## src/rtl/bus_arb_pkg.sv

```systemverilog
// Shared constants, state encoding and helpers for the 8-way round-robin bus arbiter.
package bus_arb_pkg;

  localparam int N_REQ = 8;
  localparam int SEL_W = 3;
  localparam int CNT_W = 4;

  typedef enum logic [1:0] {
    ST_IDLE  = 2'd0,
    ST_GRANT = 2'd1,
    ST_GAP   = 2'd2
  } state_t;

  function automatic logic [N_REQ-1:0] onehot(input logic [SEL_W-1:0] idx);
    logic [N_REQ-1:0] one;
    one = {{(N_REQ-1){1'b0}}, 1'b1};
    return one << idx;
  endfunction

endpackage

```

## src/rtl/rr_pick.sv

```systemverilog
// Combinational round-robin picker: first set request scanning circularly from ptr+1.
module rr_pick
  import bus_arb_pkg::*;
(
  input  logic [N_REQ-1:0] i_req,
  input  logic [SEL_W-1:0] i_ptr,
  output logic             o_valid,
  output logic [SEL_W-1:0] o_idx
);

  logic [N_REQ-1:0] w_rot;
  logic [SEL_W-1:0] w_off;

  // Rotate so that bit 0 corresponds to requester ptr+1 (3-bit wrap).
  always_comb begin
    w_rot = {N_REQ{1'b0}};
    for (int k = 0; k < N_REQ; k++) begin
      w_rot[k] = i_req[i_ptr + SEL_W'(k + 1)];
    end
  end

  // Priority-encode the lowest set bit of the rotated vector.
  always_comb begin
    w_off = {SEL_W{1'b0}};
    for (int k = N_REQ - 1; k >= 0; k--) begin
      w_off = w_rot[k] ? SEL_W'(k) : w_off;
    end
  end

  assign o_valid = |i_req;
  assign o_idx   = i_ptr + w_off + SEL_W'(1);

endmodule

```

## src/rtl/bus_arbiter_8.sv

```systemverilog
// Round-robin owner FSM for the 16-bit internal bus: bounded hold, lock override,
// and a one-cycle dead gap between owners. All outputs are registered.
module bus_arbiter_8
  import bus_arb_pkg::*;
#(
  parameter int MAX_HOLD = 15
) (
  input  logic             i_clk,
  input  logic             i_rst_n,
  input  logic [N_REQ-1:0] i_req,
  input  logic             i_lock,
  output logic [N_REQ-1:0] o_gnt,
  output logic [SEL_W-1:0] o_sel,
  output logic             o_en,
  output logic             o_busy
);

  localparam logic [CNT_W-1:0] HOLD_MAX = CNT_W'(MAX_HOLD);

  state_t           r_state, w_state_nxt;
  logic [SEL_W-1:0] r_ptr, w_ptr_nxt;
  logic [SEL_W-1:0] r_sel, w_sel_nxt;
  logic [CNT_W-1:0] r_cnt, w_cnt_nxt;
  logic [N_REQ-1:0] r_gnt, w_gnt_nxt;
  logic             r_en, w_en_nxt;
  logic             r_busy, w_busy_nxt;
  logic             w_valid;
  logic [SEL_W-1:0] w_idx;
  logic             w_release;

  rr_pick u_pick (
    .i_req   (i_req),
    .i_ptr   (r_ptr),
    .o_valid (w_valid),
    .o_idx   (w_idx)
  );

  // >= so that LOCK falling after saturation releases on that same cycle.
  assign w_release = !i_req[r_sel] || ((r_cnt >= HOLD_MAX) && !i_lock);

  // Next-state, pointer, hold counter and next output values.
  always_comb begin
    w_state_nxt = r_state;
    w_ptr_nxt   = r_ptr;
    w_cnt_nxt   = r_cnt;
    w_sel_nxt   = r_sel;
    w_gnt_nxt   = {N_REQ{1'b0}};
    w_en_nxt    = 1'b0;
    w_busy_nxt  = 1'b0;
    case (r_state)
      ST_IDLE, ST_GAP: begin
        if (w_valid) begin
          w_state_nxt = ST_GRANT;
          w_ptr_nxt   = w_idx;
          w_cnt_nxt   = CNT_W'(1);
          w_sel_nxt   = w_idx;
          w_gnt_nxt   = onehot(w_idx);
          w_en_nxt    = 1'b1;
          w_busy_nxt  = 1'b1;
        end else begin
          w_state_nxt = ST_IDLE;
          w_cnt_nxt   = {CNT_W{1'b0}};
        end
      end
      ST_GRANT: begin
        if (w_release) begin
          w_state_nxt = ST_GAP;
          w_cnt_nxt   = {CNT_W{1'b0}};
        end else begin
          w_state_nxt = ST_GRANT;
          w_gnt_nxt   = r_gnt;
          w_en_nxt    = 1'b1;
          w_busy_nxt  = 1'b1;
          w_cnt_nxt   = (r_cnt < HOLD_MAX) ? (r_cnt + CNT_W'(1)) : r_cnt;
        end
      end
      default: begin
        w_state_nxt = ST_IDLE;
        w_cnt_nxt   = {CNT_W{1'b0}};
      end
    endcase
  end

  // State, pointer, counter and output registers; PTR resets to 7 so the first scan starts at 0.
  always_ff @(posedge i_clk or negedge i_rst_n) begin
    if (!i_rst_n) begin
      r_state <= ST_IDLE;
      r_ptr   <= {SEL_W{1'b1}};
      r_cnt   <= {CNT_W{1'b0}};
      r_sel   <= {SEL_W{1'b0}};
      r_gnt   <= {N_REQ{1'b0}};
      r_en    <= 1'b0;
      r_busy  <= 1'b0;
    end else begin
      r_state <= w_state_nxt;
      r_ptr   <= w_ptr_nxt;
      r_cnt   <= w_cnt_nxt;
      r_sel   <= w_sel_nxt;
      r_gnt   <= w_gnt_nxt;
      r_en    <= w_en_nxt;
      r_busy  <= w_busy_nxt;
    end
  end

  assign o_gnt  = r_gnt;
  assign o_sel  = r_sel;
  assign o_en   = r_en;
  assign o_busy = r_busy;

endmodule

```

## config.mk

```make
export PLATFORM = asap7
export DESIGN_NAME = bus_arbiter_8
export DESIGN_NICKNAME = d
export VERILOG_FILES = /design/src/rtl/bus_arb_pkg.sv /design/src/rtl/rr_pick.sv /design/src/rtl/bus_arbiter_8.sv
export SDC_FILE = /design/constraint.sdc
export NUM_CORES = 1
export LEC_CHECK = 0
export ABC_AREA = 1
export BUFFER_PORTS_ARGS = -buffer_cell BUFx3_ASAP7_75t_R
export CORE_ASPECT_RATIO = 0.75
export CORE_MARGIN = 1.5
export CORE_UTILIZATION = 60
export CORNER = BC
export DETAILED_ROUTE_END_ITERATION = 10
export GPL_TIMING_DRIVEN = 0
export PLACE_DENSITY = 0.92
export REMOVE_ABC_BUFFERS = 1
export SKIP_LAST_GASP = 1
export SLEW_MARGIN = 10
export SYNTH_ARGS = -nofsm -noshare
export SYNTH_HDL_FRONTEND = slang
export SYNTH_SLANG_ARGS = --single-unit
```

## constraint.sdc

```tcl
# times in ps, capacitances in fF
create_clock -name i_clk -period 930 [get_ports i_clk]
set_input_delay 46.5 -clock i_clk [delete_from_list [all_inputs] [get_ports i_clk]]
set_output_delay 46.5 -clock i_clk [all_outputs]
set_load 1 [all_outputs]
```

==> out/metrics.yaml <==
initial_utilization: 0.632
grt_first_pass_wirelength_um: 848
fin_tns_setup_ps: 0
critical_register_to_register_path_endpoint: "o_gnt[6]"
regToRegSetupSlack_ps: 514
drt_first_pass_iters: 2
synthDistinctLibCells: 30
yosysWarningCount: 1
max_slew_margin: 0.635
clock_skew_ps: 2.94
postSynthAreaPerCell_um2: 0.118
synth_area_leader_cell: "DFFASRHQNx1"
floorplan.die_area_um2: 98.1
synth.cell_area_um2: 28.4
first_iter_violations: 68
hp-class: "input pin to asynchronous set/reset pin"
htreeDepth: 1
max_freq_mhz: 2400
tritoncts.num_buffers: 3
finalCritPeriodShare: 0.447
clock_tree.root_cell: "BUFx2"
setup_repair_after_global_routing_missed_its_margin: "no"
ctsResizeCount: 0
synth.yosys.seq_area_share: 0.267
design.portCount: 24
grt_max_degree: 21
critical_path.endpoint_type: "register"
cts_tree: "built"
layout-drive-gt1-share: 0.211
grt.total_usage: 0.0644
clk_latency_ps: 35
post-cts-setup-buffer-count: 0
worstPathArrival_ps: 438
wire_per_inst_um: 1.49
pre_cts_slack_ps: 523
postCtsHoldBufs: 0
finalSetupViolCount: 0
timing.final.max_slew_violations: 0
worst_slack_ps: 514
portBuffers: 23
filler_cell_count: 253
die_height_um: 8.96
vias_per_cell: 6.20
worst_setup_hold_path_clk_slew_ps: 26
timing.hold.ws_ps: 10.5
antennaDiodeCount: 0
worstSetupPathType: "register to register"
detail_route.drc_violations: 0
timing.max_cap.violations: 0
globalplace.congestion: 0.523
crit_path_start_kind: "register"
r2r.worst_path.cells: 16
number_of_hold_slack_violations_in_the_final_timing_report: 0
post_synth_main_area_contributors: "DFFASRHQNx1 (27%), NAND2x1 (14%), OAI21x1 (13%), AOI21x1 (7.8%), NOR2x1 (7.1%)"
final_period_minus_worst_setup_slack_ps: 416
hpwl_um: 410
post-synth-top-area-fraction: 0.267
coreArea_um2: 45.0
chipWidth_um: 11.0
status: "finished clean"
cts_sinks: 20
worst_ep_required_time_ps: 952
syn_to_final_growth_pct: 12.5
nets: 293
worst_setup_path_startpoint: "r_ptr[0]"
postSynthCellCount: 241
grt-ovfl-total: 0
floorplan.rows: 21
first_global_vias: 1863
worst_pin_slew_ps: 117
finalWirelength_um: 481
num_vias: 1997
cts_buffer_depth: 2
ys_seq_elements: 20
critical_path.max_fanout: 14
worst_r2r_startpoint: "r_ptr[0]"
postRouteAntennaNets: 0
## metrics by stage
step | instances | utilization | instance area, µm²
final | 322 | 0.711 | 32.0
after global routing | 322 | 0.711 | 32.0
after CTS | 322 | 0.711 | 32.0
after detailed placement | 318 | 0.704 | 31.7
after global placement | 318 | 0.704 | 31.7
after floorplan | 253 | - | 28.5
## Yosys cell counts (all sizes together)
cell,number
AND2,7
AND3,4
AND4,2
AO21,19
AO32,1
AOI21,19
BUF,7
DFFASRHQN,20
FA,1
INV,40
NAND2,52
NAND3,1
NOR2,25
OA21,2
OA211,1
OAI21,31
OR2,1
TIEHI,1
XNOR2,3
XOR2,4
## critical path, stage by stage (launching register included)
cell and delay (ps):
DFFASRHQNx1 91, INVx2 51, NOR2x1 23, NOR2x1 16, AND2x4 16, AOI21x1 14, NAND2x1 15, NAND2x1 14
NAND2x1 12, OAI21x1 9, NAND2x1 13, INVx1 13, FAx1 20, XOR2x2 36, XNOR2x1 26, NAND2x2 15
OAI21x1 13
## state kept, by name (all words and copies together), names as in the netlist
register  cells
r_cnt         4
o_gnt         8
r_ptr         3
o_sel         3
r_state       2
## cell families (layout without fill, tap and decap cells)
family          count (synthesis)  after routing  synth area share
compound gates                 73             73             0.279
xor+xnor                        7              7            0.0410
fa+ha+maj                       1              1           0.00718
buf+inv                        47             67            0.0953
flops                          20             20             0.267
other cells                     1             20           0.00154
simple gates                   92             92             0.309
## metal layers
| metal | track usage | up-vias | part of all wire | wire [µm] |
|---|---|---|---|---|
| M1 | - | 809 | - | - |
| M2 | 0.156 | 1075 | 0.43 | 205 |
| M3 | 0.125 | 101 | 0.44 | 214 |
| M4 | 0.0202 | 12 | 0.10 | 49 |
| M5 | 0.0114 | 0 | 0.025 | 12 |
| M6 | 0 | 0 | 0 | 0 |
| M7 | 0 | - | 0 | 0 |
## how the worst max path moves through the flow
stage / endpoint / depth (start not counted)
2_1_floorplan: o_gnt[4] / 16
3_3_place_gp: o_gnt[4] / 16
3_5_place_dp: o_gnt[6] / 16
4_1_cts: o_gnt[6] / 16
5_1_grt: o_gnt[6] / 16
6_report: o_gnt[6] / 16
## final cells by class
class | count | area (µm²) | share of cell area
clock inverter | 1 | 0.0729 | 0.00228
sequential | 20 | 7.58 | 0.237
tie | 20 | 0.875 | 0.0273
inverter | 40 | 1.90 | 0.0593
clock buffer | 3 | 0.219 | 0.00684
multi-input combinational | 173 | 18.1 | 0.566
timing repair buffer | 23 | 2.01 | 0.0629
tap | 42 | 1.22 | 0.0383
## cells in the final DEF (no fill, tap or decap)
master / n
INVx1: 34
AND2x2: 6
XNOR2x2: 1
AO32x1: 1
DFFASRHQNx1: 20
BUFx3: 23
NAND2x2: 8
AO21x1: 18
OA21x2: 2
AND4x1: 2
XOR2x1: 1
AND2x4: 1
OAI21x1: 31
XOR2x2: 3
AND3x1: 4
NAND3x1: 1
OR2x2: 1
AOI21x1: 19
OA211x2: 1
XNOR2x1: 2
NAND2x1: 44
BUFx2: 3
INVx3: 1
AO21x2: 1
INVx2: 4
TIEHIx1: 20
FAx1: 1
NOR2x2: 2
NOR2x1: 23
INVx4: 2
Power is not shown: default switching activity piles up to over one toggle a cycle in this logic, so the estimate is an artifact.
